$ cat config.mk
export PLATFORM = ihp-sg13g2
export DESIGN_NAME = quantum_scheduler
export DESIGN_NICKNAME = d
export VERILOG_FILES = /design/src/rtl/quantum_scheduler.sv
export SDC_FILE = /design/constraint.sdc
export NUM_CORES = 1
export LEC_CHECK = 0
export BUFFER_PORTS_ARGS = -buffer_cell sg13g2_buf_2
export CAP_MARGIN = 20
export CORE_AREA = 22 22 114 117
export DETAILED_ROUTE_END_ITERATION = 12
export DIE_AREA = 0 0 136 139
export PLACE_DENSITY = 0.85
export SYNTH_ARGS = -nofsm -noshare
export SYNTH_HDL_FRONTEND = slang
export SYNTH_SLANG_ARGS = --single-unit
$ cat constraint.sdc
create_clock -name clock -period 3.2 [get_ports clock]
set_clock_uncertainty 0.2 [all_clocks]
set_input_delay 0 -clock clock [delete_from_list [all_inputs] [get_ports clock]]
set_output_delay 0 -clock clock [all_outputs]
set_load 0.01 [all_outputs]
$ cat src/rtl/quantum_scheduler.sv
// Preemption timer and round-robin process selector: counts a programmable quantum
// while a user process runs, raises int_req on expiry and advances cur_pid on ack.
module quantum_scheduler #(
  parameter int QUANTUM_W       = 16,
  parameter int DEFAULT_QUANTUM = 1000,
  parameter int NPROC           = 4,
  parameter int PID_W           = 2
) (
  input  logic                 clock,
  input  logic                 reset,
  input  logic                 start,
  input  logic                 stop,
  input  logic                 resume,
  input  logic                 halt,
  input  logic                 quantum_we,
  input  logic [QUANTUM_W-1:0] quantum_in,
  input  logic                 active_we,
  input  logic [NPROC-1:0]     active_in,
  input  logic                 int_ack,
  output logic                 int_req,
  output logic [PID_W-1:0]     cur_pid,
  output logic [PID_W-1:0]     next_pid,
  output logic [QUANTUM_W-1:0] count,
  output logic                 busy
);

  typedef enum logic [1:0] {
    S_IDLE  = 2'd0,
    S_RUN   = 2'd1,
    S_PAUSE = 2'd2,
    S_PEND  = 2'd3
  } state_t;

  state_t                 state_q, state_d;
  logic [QUANTUM_W-1:0]   count_q, count_d;
  logic [QUANTUM_W-1:0]   quantum_q, quantum_d;
  logic [NPROC-1:0]       mask_q, mask_d;
  logic [PID_W-1:0]       cur_pid_q, cur_pid_d;
  logic [PID_W-1:0]       next_pid_s, idx_s;
  logic                   found_s;
  logic                   int_req_q, busy_q;

  // Round-robin search: first runnable slot after cur_pid, wrapping; else stay put.
  always_comb begin
    next_pid_s = cur_pid_q;
    idx_s      = cur_pid_q;
    found_s    = 1'b0;
    for (int i = 1; i < NPROC; i++) begin
      idx_s = PID_W'((int'(cur_pid_q) + i) % NPROC);
      if (!found_s && mask_q[idx_s]) begin
        next_pid_s = idx_s;
        found_s    = 1'b1;
      end else begin
        found_s    = found_s;
      end
    end
  end

  // Next-state logic; start always reloads the quantum held before any same-cycle write.
  always_comb begin
    state_d   = state_q;
    count_d   = count_q;
    cur_pid_d = cur_pid_q;
    case (state_q)
      S_IDLE: begin
        if (start) begin
          state_d = S_RUN;
          count_d = quantum_q;
        end else begin
          state_d = S_IDLE;
        end
      end
      S_RUN: begin
        if (stop) begin
          state_d = S_PAUSE;
        end else if (start) begin
          count_d = quantum_q;
        end else if (!halt && (count_q != {QUANTUM_W{1'b0}})) begin
          count_d = count_q - QUANTUM_W'(1);
          if (count_q == QUANTUM_W'(1)) begin
            state_d = S_PEND;
          end else begin
            state_d = S_RUN;
          end
        end else begin
          count_d = count_q;
        end
      end
      S_PAUSE: begin
        if (stop) begin
          state_d = S_PAUSE;
        end else if (start) begin
          state_d = S_RUN;
          count_d = quantum_q;
        end else if (resume) begin
          state_d = S_RUN;
        end else begin
          state_d = S_PAUSE;
        end
      end
      S_PEND: begin
        if (int_ack) begin
          state_d   = S_IDLE;
          cur_pid_d = next_pid_s;
        end else begin
          state_d   = S_PEND;
        end
      end
      default: begin
        state_d = S_IDLE;
        count_d = {QUANTUM_W{1'b0}};
      end
    endcase

    if (quantum_we) begin
      quantum_d = (quantum_in == {QUANTUM_W{1'b0}}) ? QUANTUM_W'(1) : quantum_in;
    end else begin
      quantum_d = quantum_q;
    end

    if (active_we) begin
      mask_d = active_in;
    end else begin
      mask_d = mask_q;
    end
  end

  // State and registered status outputs.
  always_ff @(posedge clock) begin
    if (reset) begin
      state_q   <= S_IDLE;
      count_q   <= {QUANTUM_W{1'b0}};
      quantum_q <= QUANTUM_W'(DEFAULT_QUANTUM);
      mask_q    <= NPROC'(1);
      cur_pid_q <= {PID_W{1'b0}};
      int_req_q <= 1'b0;
      busy_q    <= 1'b0;
    end else begin
      state_q   <= state_d;
      count_q   <= count_d;
      quantum_q <= quantum_d;
      mask_q    <= mask_d;
      cur_pid_q <= cur_pid_d;
      int_req_q <= (state_d == S_PEND);
      busy_q    <= (state_d == S_RUN) || (state_d == S_PAUSE);
    end
  end

  assign int_req  = int_req_q;
  assign busy     = busy_q;
  assign count    = count_q;
  assign cur_pid  = cur_pid_q;
  assign next_pid = next_pid_s;

endmodule
==> insert_results.sql, run 1 <==
INSERT INTO impl_metrics (metric_group, metric, value, unit) VALUES
('power_and_ir_drop', 'fin_total_pwr', '1.208', 'mW'),
('yosys', 'synth_top_area_frac', '0.4604', ''),
('place', 'post_dp_cell_area', '5222', 'µm²'),
('finish', 'most_common_cell_after_layout_fill_and_taps_aside', 'sg13g2_dlygate4sd3_1', ''),
('finish', 'fillers', '345', ''),
('timing', 'finalCritPeriodShare', '0.5841', ''),
('yosys', 'yosys_register_bits', '42', ''),
('cts', 'post_cts.repair.setup_buffers', '0', ''),
('worst_hold_path', 'holdPathStages', '5', ''),
('place', 'detailedPlacementHpwl', '7.195', 'mm'),
('setup_path', 'worstReg2RegStart', 'state_q[0]$_SDFF_PP0_', ''),
('worst_hold_path', 'start_point_of_the_worst_hold_path', 'start', ''),
('drt', 'detail_route.wl_per_cell', '22.91', 'µm'),
('cts', 'skew_pair_late_insertion_delay', '230', 'ps'),
('drt', 'post_drt_via_cell_ratio', '5.734', ''),
('cts', 'max-clock-path-buffers', '2', ''),
('drt', 'drt_pass1_iterations', '4', ''),
('global_route', 'grt-ovfl-total', '0', ''),
('setup_path', 'cp_data_arrival_time', '1750', 'ps'),
('global_route', 'antenna_found_initial', '0', ''),
('setup_path', 'cp_data_required_time', '3090', 'ps'),
('yosys', 'synth.distinct_cells', '32', ''),
('die', 'core_area', '8317', 'µm²'),
('setup_path', 'cp-start-kind', 'flip-flop', ''),
('cts', 'cts.clk_slew.worst_paths', '40', 'ps'),
('cts', 'cts.sink_count', '42', ''),
('setup_path', 'timing.rr.end', 'count[0]$_SDFFE_PP0P_', ''),
('finish', 'finalCoreUtilization', '0.7594', ''),
('finish', 'most-common-layout-cells', '57 x sg13g2_dlygate4sd3_1, 50 x sg13g2_buf_2, 42 x sg13g2_dfrbpq_1, 42 x sg13g2_tiehi, 39 x sg13g2_nand2_1', ''),
('run', 'drv.max_cap_violation_count', '0', ''),
('timing', 'rsz0062_at_grt', 'no', ''),
('timing', 'max_freq', '535.0', 'MHz'),
('global_route', 'largest_net_degree_at_the_start_of_global_routing', '9', ''),
('power_and_ir_drop', 'peak_supply_drop', '1.987', 'mV'),
('timing', 'setup_tns', '0', 'ps'),
('global_route', 'number_of_global_route_vias_before_repair', '2608', ''),
('yosys', 'post_synth_main_area_contributors', 'sg13g2_dfrbpq_1 46%, sg13g2_a21oi_1 6.9%, sg13g2_nand2_1 6.3%, sg13g2_nand2b_1 6.3%, sg13g2_o21ai_1 5.1%', ''),
('finish', 'final_nets', '491', ''),
('cts', 'h_tree_depth', '3', ''),
('cts', 'cts_buffers', '9', ''),
('yosys', 'sequential_fraction_of_the_synthesis_area', '0.4604', ''),
('worst_hold_path', 'whs_endpoint', 'state_q[0]$_SDFF_PP0_', ''),
('die', 'io_pins', '51', ''),
('power_and_ir_drop', 'power-per-cell-area', '191.3', 'nW/µm²'),
('drt', 'num_vias', '2672', ''),
('worst_hold_path', 'timing.hold.worst.class', 'input pin to flip-flop', ''),
('drt', 'drt_wl_total', '10.68', 'mm'),
('drt', 'postRouteAntennaNets', '0', ''),
('die', 'std_cell_rows', '24', ''),
('status', 'status', 'completed', ''),
('timing', 'tightest_pin_transition', '291.2', 'ps'),
('setup_path', 'timing.critical_path.to_type', 'flip-flop', ''),
('die', 'initial_utilization', '0.5373', ''),
('drt', 'initialDrtViolationCount', '153', ''),
('power_and_ir_drop', 'static-leakage-power', '175.6', 'nW'),
('finish', 'antenna_cells_inserted', '0', ''),
('global_route', 'globalRouteTotalUtil', '0.07900', ''),
('finish', 'area_delta_synth_final', '41.33', '%'),
('yosys', 'synthCells', '298', ''),
('finish', 'post_route_cells_drive_above_1_share', '0.1438', ''),
('drt', 'drt_drc_violations_left', '0', ''),
('finish', 'postLayoutCellArea', '6316', 'µm²'),
('global_route', 'global_route_wire_length_before_repair', '16.73', 'mm'),
('cts', 'clock_tree_from_tritoncts', 'done', ''),
('setup_path', 'timing_worst_setup_path_type', 'flip-flop to flip-flop', ''),
('cts', 'postCtsResizedCells', '0', ''),
('setup_path', 'r2r_setup_slack', '1330', 'ps'),
('finish', 'ff_latch_area', '2058', 'µm²'),
('cts', 'clockRootBuffer', 'sg13g2_buf_4', ''),
('timing', 'timing.slew.headroom', '0.8839', ''),
('setup_path', 'worst_path_maximum_fanout', '8', '');
report_power, final:
part | internal [mW] | switching (mW) | total, mW
sequential | 0.741 | 0.0220 | 0.763
clock | 0.109 | 0.122 | 0.231
combinational | 0.111 | 0.104 | 0.215
total | 0.961 | 0.248 | 1.21
cells in the mapped netlist (all sizes together):
cell	count
a21o	13
a21oi	34
a221oi	4
a22oi	5
and2	8
and3	1
and4	2
buf	16
dfrbpq	42
inv	15
mux2	4
nand2	39
nand2b	32
nand3	12
nand3b	1
nand4	6
nor2	10
nor2b	5
nor3	8
nor4	10
o21ai	25
or2	1
or3	1
or4	3
tiehi	1
state kept, by name (all words and copies together), names as in the netlist:
name / cells
quantum_q: 16
count: 16
mask_q: 4
busy: 1
int_req: 1
state_q: 2
cur_pid: 2
routing by layer:
| metal | wire, µm | part of all wire | vias to the layer above | GRT usage |
|---|---|---|---|---|
| Metal1 | - | - | 1363 | - |
| Metal2 | 5817 | 0.54 | 1216 | 0.2146 |
| Metal3 | 4347 | 0.41 | 93 | 0.1119 |
| Metal4 | 511 | 0.048 | 0 | 0.0007366 |
| Metal5 | 0 | 0 | - | 0 |
worst max-delay path, cell delays in order, from the launching register on:
cell and delay (ps):
sg13g2_dfrbpq_1 190, sg13g2_buf_1 170, sg13g2_nand2b_2 150, sg13g2_or3_1 190, sg13g2_a22oi_1 250, sg13g2_buf_1 190
sg13g2_buf_1 170, sg13g2_o21ai_1 70, sg13g2_a221oi_1 150
per-stage QoR:
step,instances,setup WS (ps)
final,466,1331
after global routing,466,1238
after global placement,394,1496
after floorplan,339,1774
after CTS,466,1391
after detailed placement,394,1422
area by class of cell:
| class | count | area share |
|---|---|---|
| Clock buffer | 9 | 0.02068 |
| Clock inverter | 6 | 0.005171 |
| Inverter | 15 | 0.01293 |
| Multi-Input combinational cell | 224 | 0.3439 |
| Sequential cell | 42 | 0.3258 |
| Tie cell | 42 | 0.04826 |
| Timing Repair Buffer | 128 | 0.2433 |
worst max path at each step:
stage / slack [ps] / end / startpoint
floorplan: 1770 / count[11]$_SDFFE_PP0P_ / count[0]$_SDFFE_PP0P_
global placement: 1500 / count[0]$_SDFFE_PP0P_ / state_q[0]$_SDFF_PP0_
detailed placement: 1420 / count[0]$_SDFFE_PP0P_ / state_q[0]$_SDFF_PP0_
CTS: 1390 / count[0]$_SDFFE_PP0P_ / state_q[0]$_SDFF_PP0_
global route: 1240 / count[0]$_SDFFE_PP0P_ / state_q[0]$_SDFF_PP0_
finish: 1330 / count[0]$_SDFFE_PP0P_ / state_q[0]$_SDFF_PP0_
cells by family (layout without fill, tap and decap cells):
| logic type | count (synthesis) | in the layout | share of synthesized area |
|---|---|---|---|
| simple gates | 139 | 139 | 0.2879 |
| buf+inv | 31 | 158 | 0.05197 |
| flops | 42 | 42 | 0.4604 |
| mux | 4 | 4 | 0.01624 |
| other cells | 1 | 42 | 0.001624 |
| compound gates | 81 | 81 | 0.1819 |
Power figures use the tool's default switching activity.
==> run 2: changes to the inputs <==
- clock period: 3.2 -> 1.85 ns (I/O delays scaled with it)
==> run 2 against run 1 <==
First-iteration DRC count is 21% higher. Setup slack worse by 1300 ps. Via count rose by 0.56%. Core utilization increased by 0.70 points. Non-clock buffer count increased by 5. Wire length decreased by 1.4%. Global-route usage decreased by 0.15 points. Sequential power rose by 73%. Flip-flop and latch count unchanged. Hold slack better by 7.0 ps. Largest cell class unchanged. Largest power group unchanged.
==> insert_results.sql, run 2 (synthesized netlist as in run 1, its figures left out) <==
INSERT INTO impl_metrics (metric_group, metric, value, unit) VALUES
('drt', 'drt_pass1_iterations', '4', ''),
('place', 'detailedPlacementHpwl', '7.243', 'mm'),
('timing', 'final_period_minus_worst_setup_slack', '1770', 'ps'),
('drt', 'drt_wl_total', '10.52', 'mm'),
('finish', 'post_route_cells_drive_above_1_share', '0.1507', ''),
('place', 'dp_worst_setup_slack', '236.9', 'ps'),
('global_route', 'largest_net_degree_at_the_start_of_global_routing', '9', ''),
('finish', 'area_delta_synth_final', '42.63', '%'),
('timing', 'finalCritPeriodShare', '0.9568', ''),
('drt', 'num_vias', '2687', ''),
('finish', 'multiInputGateArea', '2177', 'µm²'),
('finish', 'final_nets', '496', ''),
('die', 'well_tap_count', '0', ''),
('finish', 'ff_latch_area', '2058', 'µm²'),
('die', 'floorplan.die.height', '139', 'µm'),
('timing', 'max_freq', '565.0', 'MHz'),
('cts', 'cts.clk_slew.worst_paths', '50', 'ps'),
('global_route', 'number_of_global_route_vias_before_repair', '2623', ''),
('timing', 'timing_hold_violations_final', '0', ''),
('run', 'drv.max_cap_violation_count', '0', ''),
('cts', 'skew_pair_late_insertion_delay', '240', 'ps'),
('timing', 'rsz0062_at_grt', 'no', ''),
('status', 'status', 'completed', ''),
('finish', 'fillers', '344', ''),
('cts', 'cts.sink_count', '42', ''),
('place', 'gp_congestion', '0.5137', ''),
('global_route', 'global_route_wire_length_before_repair', '16.42', 'mm'),
('cts', 'max-clock-path-buffers', '2', ''),
('setup_path', 'critPathLaunch', 'count[5]$_SDFFE_PP0P_', ''),
('die', 'io_pins', '51', ''),
('die', 'initial_utilization', '0.5373', ''),
('cts', 'clock_tree_from_tritoncts', 'done', ''),
('power_and_ir_drop', 'power-per-cell-area', '331.7', 'nW/µm²'),
('timing', 'final_critical_path_setup_slack', '80.00', 'ps'),
('finish', 'antenna_cells_inserted', '0', ''),
('global_route', 'grt-ovfl-total', '0', ''),
('setup_path', 'timing.rr.end', 'int_req$_SDFF_PP0_', ''),
('timing', 'pins_over_their_fanout_limit', '0', ''),
('die', 'chipWidth', '136', 'µm'),
('global_route', 'globalRouteTotalUtil', '0.07754', ''),
('die', 'design.die.area', '18900', 'µm²'),
('finish', 'most-common-layout-cells', '55 x sg13g2_dlygate4sd3_1, 51 x sg13g2_buf_2, 42 x sg13g2_dfrbpq_1, 42 x sg13g2_tiehi, 39 x sg13g2_nand2_1', ''),
('setup_path', 'timing_worst_setup_path_type', 'flip-flop to flip-flop', ''),
('global_route', 'antenna_found_initial', '0', ''),
('setup_path', 'r2r_setup_slack', '80', 'ps'),
('setup_path', 'worst-r2r-cell-count', '7', ''),
('die', 'core_area', '8317', 'µm²'),
('setup_path', 'worst_path_maximum_fanout', '8', ''),
('timing', 'setup_tns', '0', 'ps'),
('drt', 'initialDrtViolationCount', '185', ''),
('setup_path', 'timing.critical_path.to_type', 'flip-flop', ''),
('drt', 'detail_route.wl_per_cell', '22.34', 'µm'),
('setup_path', 'worstReg2RegStart', 'count[5]$_SDFFE_PP0P_', ''),
('cts', 'cts_buffers', '9', ''),
('setup_path', 'cp_data_required_time', '1770', 'ps'),
('power_and_ir_drop', 'fin_total_pwr', '2.114', 'mW'),
('setup_path', 'cp-start-kind', 'flip-flop', ''),
('setup_path', 'critPathCapture', 'int_req$_SDFF_PP0_', ''),
('drt', 'drt_drc_violations_left', '0', ''),
('timing', 'holdWs', '28.01', 'ps'),
('timing', 'final-max-slew-violation-count', '0', ''),
('place', 'buffer_ports.inserted', '50', ''),
('die', 'std_cell_rows', '24', ''),
('power_and_ir_drop', 'peak_supply_drop', '4.481', 'mV'),
('setup_path', 'cp_data_arrival_time', '1690', 'ps'),
('timing', 'tightest_pin_transition', '350.1', 'ps'),
('drt', 'postRouteAntennaNets', '0', ''),
('power_and_ir_drop', 'static-leakage-power', '174.2', 'nW'),
('drt', 'post_drt_via_cell_ratio', '5.705', ''),
('timing', 'finalSetupViolations', '0', ''),
('cts', 'h_tree_depth', '3', ''),
('finish', 'finalCoreUtilization', '0.7664', ''),
('timing', 'timing.slew.headroom', '0.8604', ''),
('finish', 'most_common_cell_after_layout_fill_and_taps_aside', 'sg13g2_dlygate4sd3_1', ''),
('cts', 'clockRootBuffer', 'sg13g2_buf_4', ''),
('worst_hold_path', 'timing.hold.worst.class', 'input pin to flip-flop', '');
## run 2: cell count changes in the layout (fill, tap and decap cells not counted)
| cell | delta |
|---|---|
| sg13g2_dlygate4sd3_1 | -2 |
| sg13g2_buf_8 | +2 |
| sg13g2_buf_2 | +1 |
| sg13g2_a21oi_2 | +1 |
| sg13g2_buf_1 | +4 |
| sg13g2_a21oi_1 | -1 |
## run 2: timing repair
action                                 4_1_cts  5_1_grt
setup endpoints to repair                    0        2
hold buffers                                55        0
gates resized for setup                      0        1
endpoints found under the hold margin       36        0
setup buffers                                0        4
## run 2: worst min-delay path by stage
stage,slack [ps],depth (start not counted),end,startpoint
2_1_floorplan,-140,1,state_q[1]$_SDFF_PP0_,reset
3_3_place_gp,-30,2,state_q[1]$_SDFF_PP0_,reset
3_5_place_dp,-20,2,state_q[1]$_SDFF_PP0_,reset
4_1_cts,10,5,quantum_q[14]$_SDFFE_PP0P_,quantum_we
5_1_grt,40,5,quantum_q[14]$_SDFFE_PP0P_,quantum_we
6_report,30,5,quantum_q[14]$_SDFFE_PP0P_,quantum_we
## run 2: final cells by class
cell class / instances / share of cell area
sequential: 42 / 0.3228
multi-input combinational: 224 / 0.3416
clock buffer: 9 / 0.02050
clock inverter: 6 / 0.005124
timing repair buffer: 133 / 0.2494
inverter: 15 / 0.01281
tie: 42 / 0.04782
## run 2: metal layers
metal   GRT usage  wire, µm
Metal5          0         0
Metal4   0.001964       449
Metal3     0.1124      4173
Metal2     0.2060      5897
## run 2: per-stage QoR
step	area (µm²)	instances
CTS	6338	467
finish	6374	471
detailed placement	5276	397
global placement	5276	397
global route	6374	471
floorplan	4766	339
## run 2: critical path, stage by stage, from the launching register on
cell and delay, ps:
sg13g2_dfrbpq_1 260, sg13g2_nor3_2 190, sg13g2_and4_1 240, sg13g2_nand4_1 100, sg13g2_buf_2 120, sg13g2_a21oi_2 60
sg13g2_dlygate4sd3_1 400, sg13g2_and2_1 90
## run 2: where the power goes
group	total (mW)	switching, mW	internal (mW)
clock	0.414	0.225	0.189
combinational	0.381	0.181	0.200
sequential	1.32	0.0380	1.28
total	2.11	0.444	1.67
==> run 3: changes to the inputs <==
- BUFFER_PORTS_ARGS: -buffer_cell sg13g2_buf_2 -> -buffer_cell sg13g2_buf_1
==> run 3 against run 2 <==
Core utilization down 1.6 points. Setup slack improved by 46 ps. Cell count decreased by 0.85%. Register-to-register slack better by 50 ps. Via count fell by 0.82%. Combinational power is 5% lower. Global-route usage rose by 0.49 points. Sequential power is essentially flat. Critical path depth unchanged. Fmax up 2.7%. First-iteration DRC count fell by 15%. Non-clock buffer count decreased by 4.
==> insert_results.sql, run 3 (synthesized netlist as in run 1, its figures left out) <==
INSERT INTO impl_metrics (metric_group, metric, value, unit) VALUES
('status', 'status', 'completed', ''),
('cts', 'cts_buffers', '9', ''),
('setup_path', 'critPathLaunch', 'state_q[1]$_SDFF_PP0_', ''),
('timing', 'timing_hold_violations_final', '0', ''),
('power_and_ir_drop', 'power.share.switching', '0.2054', ''),
('global_route', 'global_route_wire_length_before_repair', '17.33', 'mm'),
('finish', 'post_route_cells_drive_above_1_share', '0.04283', ''),
('power_and_ir_drop', 'power-per-cell-area', '333.2', 'nW/µm²'),
('power_and_ir_drop', 'peak_supply_drop', '4.699', 'mV'),
('setup_path', 'cp-start-kind', 'flip-flop', ''),
('power_and_ir_drop', 'static-leakage-power', '178.2', 'nW'),
('power_and_ir_drop', 'pwr-share-comb', '0.174', ''),
('finish', 'most-common-layout-cells', '69 x sg13g2_buf_1, 57 x sg13g2_dlygate4sd3_1, 42 x sg13g2_dfrbpq_1, 42 x sg13g2_tiehi, 39 x sg13g2_nand2_1', ''),
('timing', 'final_period_minus_worst_setup_slack', '1724', 'ps'),
('global_route', 'globalRouteTotalUtil', '0.08241', ''),
('cts', 'post_cts.repair.setup_buffers', '0', ''),
('timing', 'final_critical_path_setup_slack', '126.0', 'ps'),
('timing', 'final-max-slew-violation-count', '0', ''),
('setup_path', 'timing.rr.end', 'count[0]$_SDFFE_PP0P_', ''),
('timing', 'rsz0062_at_grt', 'no', ''),
('timing', 'holdWs', '26.69', 'ps'),
('drt', 'post_drt_via_cell_ratio', '5.707', ''),
('die', 'chipWidth', '136', 'µm'),
('die', 'std_cell_rows', '24', ''),
('setup_path', 'worstReg2RegStart', 'state_q[1]$_SDFF_PP0_', ''),
('global_route', 'largest_net_degree_at_the_start_of_global_routing', '9', ''),
('power_and_ir_drop', 'power.sequential.fraction', '0.635', ''),
('setup_path', 'worst_path_maximum_fanout', '8', ''),
('drt', 'drt_wl_total', '10.72', 'mm'),
('place', 'gp_congestion', '0.5218', ''),
('global_route', 'number_of_global_route_vias_before_repair', '2745', ''),
('timing', 'finalCritPeriodShare', '0.9319', ''),
('setup_path', 'timing.critical_path.to_type', 'flip-flop', ''),
('run', 'drv.max_cap_violation_count', '0', ''),
('die', 'well_tap_count', '0', ''),
('drt', 'num_vias', '2665', ''),
('timing', 'max_freq', '580.1', 'MHz'),
('die', 'floorplan.die.height', '139', 'µm'),
('worst_hold_path', 'timing.hold.worst.class', 'input pin to flip-flop', ''),
('die', 'io_pins', '51', ''),
('global_route', 'grt-ovfl-total', '0', ''),
('cts', 'skew_pair_late_insertion_delay', '230', 'ps'),
('power_and_ir_drop', 'fin_total_pwr', '2.081', 'mW'),
('global_route', 'antenna_found_initial', '0', ''),
('power_and_ir_drop', 'clock_power_share', '0.191', ''),
('finish', 'area_delta_synth_final', '39.71', '%'),
('finish', 'antenna_cells_inserted', '0', ''),
('die', 'initial_utilization', '0.5373', ''),
('place', 'numPlacedInstances', '395', ''),
('drt', 'drt_drc_violations_left', '0', ''),
('timing', 'pins_over_their_fanout_limit', '0', ''),
('setup_path', 'cp_data_required_time', '1740', 'ps'),
('place', 'buffer_ports.inserted', '50', ''),
('cts', 'h_tree_depth', '3', ''),
('timing', 'tightest_pin_transition', '368.3', 'ps'),
('cts', 'cts.sink_count', '42', ''),
('drt', 'postRouteAntennaNets', '0', ''),
('finish', 'fin_cells', '467', ''),
('setup_path', 'critPathCapture', 'count[0]$_SDFFE_PP0P_', ''),
('finish', 'final_nets', '492', ''),
('die', 'core_area', '8317', 'µm²'),
('drt', 'initialDrtViolationCount', '158', ''),
('place', 'dp_worst_setup_slack', '185.5', 'ps'),
('timing', 'timing.slew.headroom', '0.8531', ''),
('setup_path', 'r2r_setup_slack', '130', 'ps'),
('die', 'design.die.area', '18900', 'µm²'),
('timing', 'setup_tns', '0', 'ps'),
('cts', 'cts.clk_slew.worst_paths', '50', 'ps'),
('setup_path', 'worst-r2r-cell-count', '7', ''),
('cts', 'clockRootBuffer', 'sg13g2_buf_4', ''),
('finish', 'most_common_cell_after_layout_fill_and_taps_aside', 'sg13g2_buf_1', ''),
('cts', 'max-clock-path-buffers', '2', ''),
('drt', 'detail_route.wl_per_cell', '22.96', 'µm'),
('setup_path', 'timing_worst_setup_path_type', 'flip-flop to flip-flop', ''),
('setup_path', 'cp_data_arrival_time', '1620', 'ps'),
('cts', 'clock_tree_from_tritoncts', 'done', ''),
('drt', 'drt_pass1_iterations', '4', ''),
('power_and_ir_drop', 'internal_power', '1.653', 'mW'),
('place', 'detailedPlacementHpwl', '7.366', 'mm'),
('timing', 'finalSetupViolations', '0', ''),
('power_and_ir_drop', 'p_switching', '0.4273', 'mW');
==> run 3: stage by stage <==
step | cell area, µm² | utilization
2_1_floorplan | 4766 | -
3_3_place_gp | 5149 | 0.6191
3_5_place_dp | 5149 | 0.6191
4_1_cts | 6243 | 0.7507
5_1_grt | 6243 | 0.7507
6_report | 6243 | 0.7507
==> run 3: how the worst min path moves through the flow <==
stage                      start                         end  slack [ps]  cells past startpoint
global placement    active_in[3]      mask_q[3]$_SDFFE_PP0P_         -30                      3
detailed placement  active_in[3]      mask_q[3]$_SDFFE_PP0P_         -20                      3
CTS                   quantum_we  quantum_q[10]$_SDFFE_PP0P_           2                      4
floorplan                  reset       state_q[1]$_SDFF_PP0_        -140                      1
global route          quantum_we   quantum_q[4]$_SDFFE_PP0P_          50                      4
finish                quantum_we   quantum_q[6]$_SDFFE_PP1P_          30                      4
==> run 3: power groups by stage <==
stage                     Combinational [mW]  Clock (mW)  Sequential [mW]
after floorplan                        0.190           0             1.33
after global placement                 0.268           0             1.33
after detailed placement               0.274           0             1.33
after CTS                              0.349       0.408             1.32
after global routing                   0.394       0.440             1.32
final                                  0.362       0.398             1.32
==> run 3: what timing repair did <==
item | in CTS | in global routing
resized for setup | 0 | 0
hold buffers | 57 | 0
hold endpoints to repair | 39 | 0
==> run 3: final cells by class <==
class | instances | area, µm²
Inverter | 15 | 81.65
Multi-Input combinational cell | 224 | 2172
Clock inverter | 6 | 32.66
Clock buffer | 9 | 130.6
Tie cell | 42 | 304.8
Sequential cell | 42 | 2058
Fill cell | 341 | 2074
Timing Repair Buffer | 129 | 1464
==> run 3: per-layer routing <==
layer   GRT usage  vias to the layer above  wire, µm  share of wire
Metal3     0.1180                      108      4200           0.39
Metal2     0.2200                     1187      5892           0.55
Metal4   0.002946                        2       628          0.059
Metal5          0                        -         3        0.00028
Metal1          -                     1368         -              -
==> run 3: critical path, cell delays in order (launching register included) <==
cell and delay [ps]:
sg13g2_dfrbpq_1 210, sg13g2_buf_1 140, sg13g2_nor2_1 120, sg13g2_o21ai_1 110, sg13g2_a22oi_1 320, sg13g2_buf_1 250
sg13g2_o21ai_1 90, sg13g2_a221oi_1 150
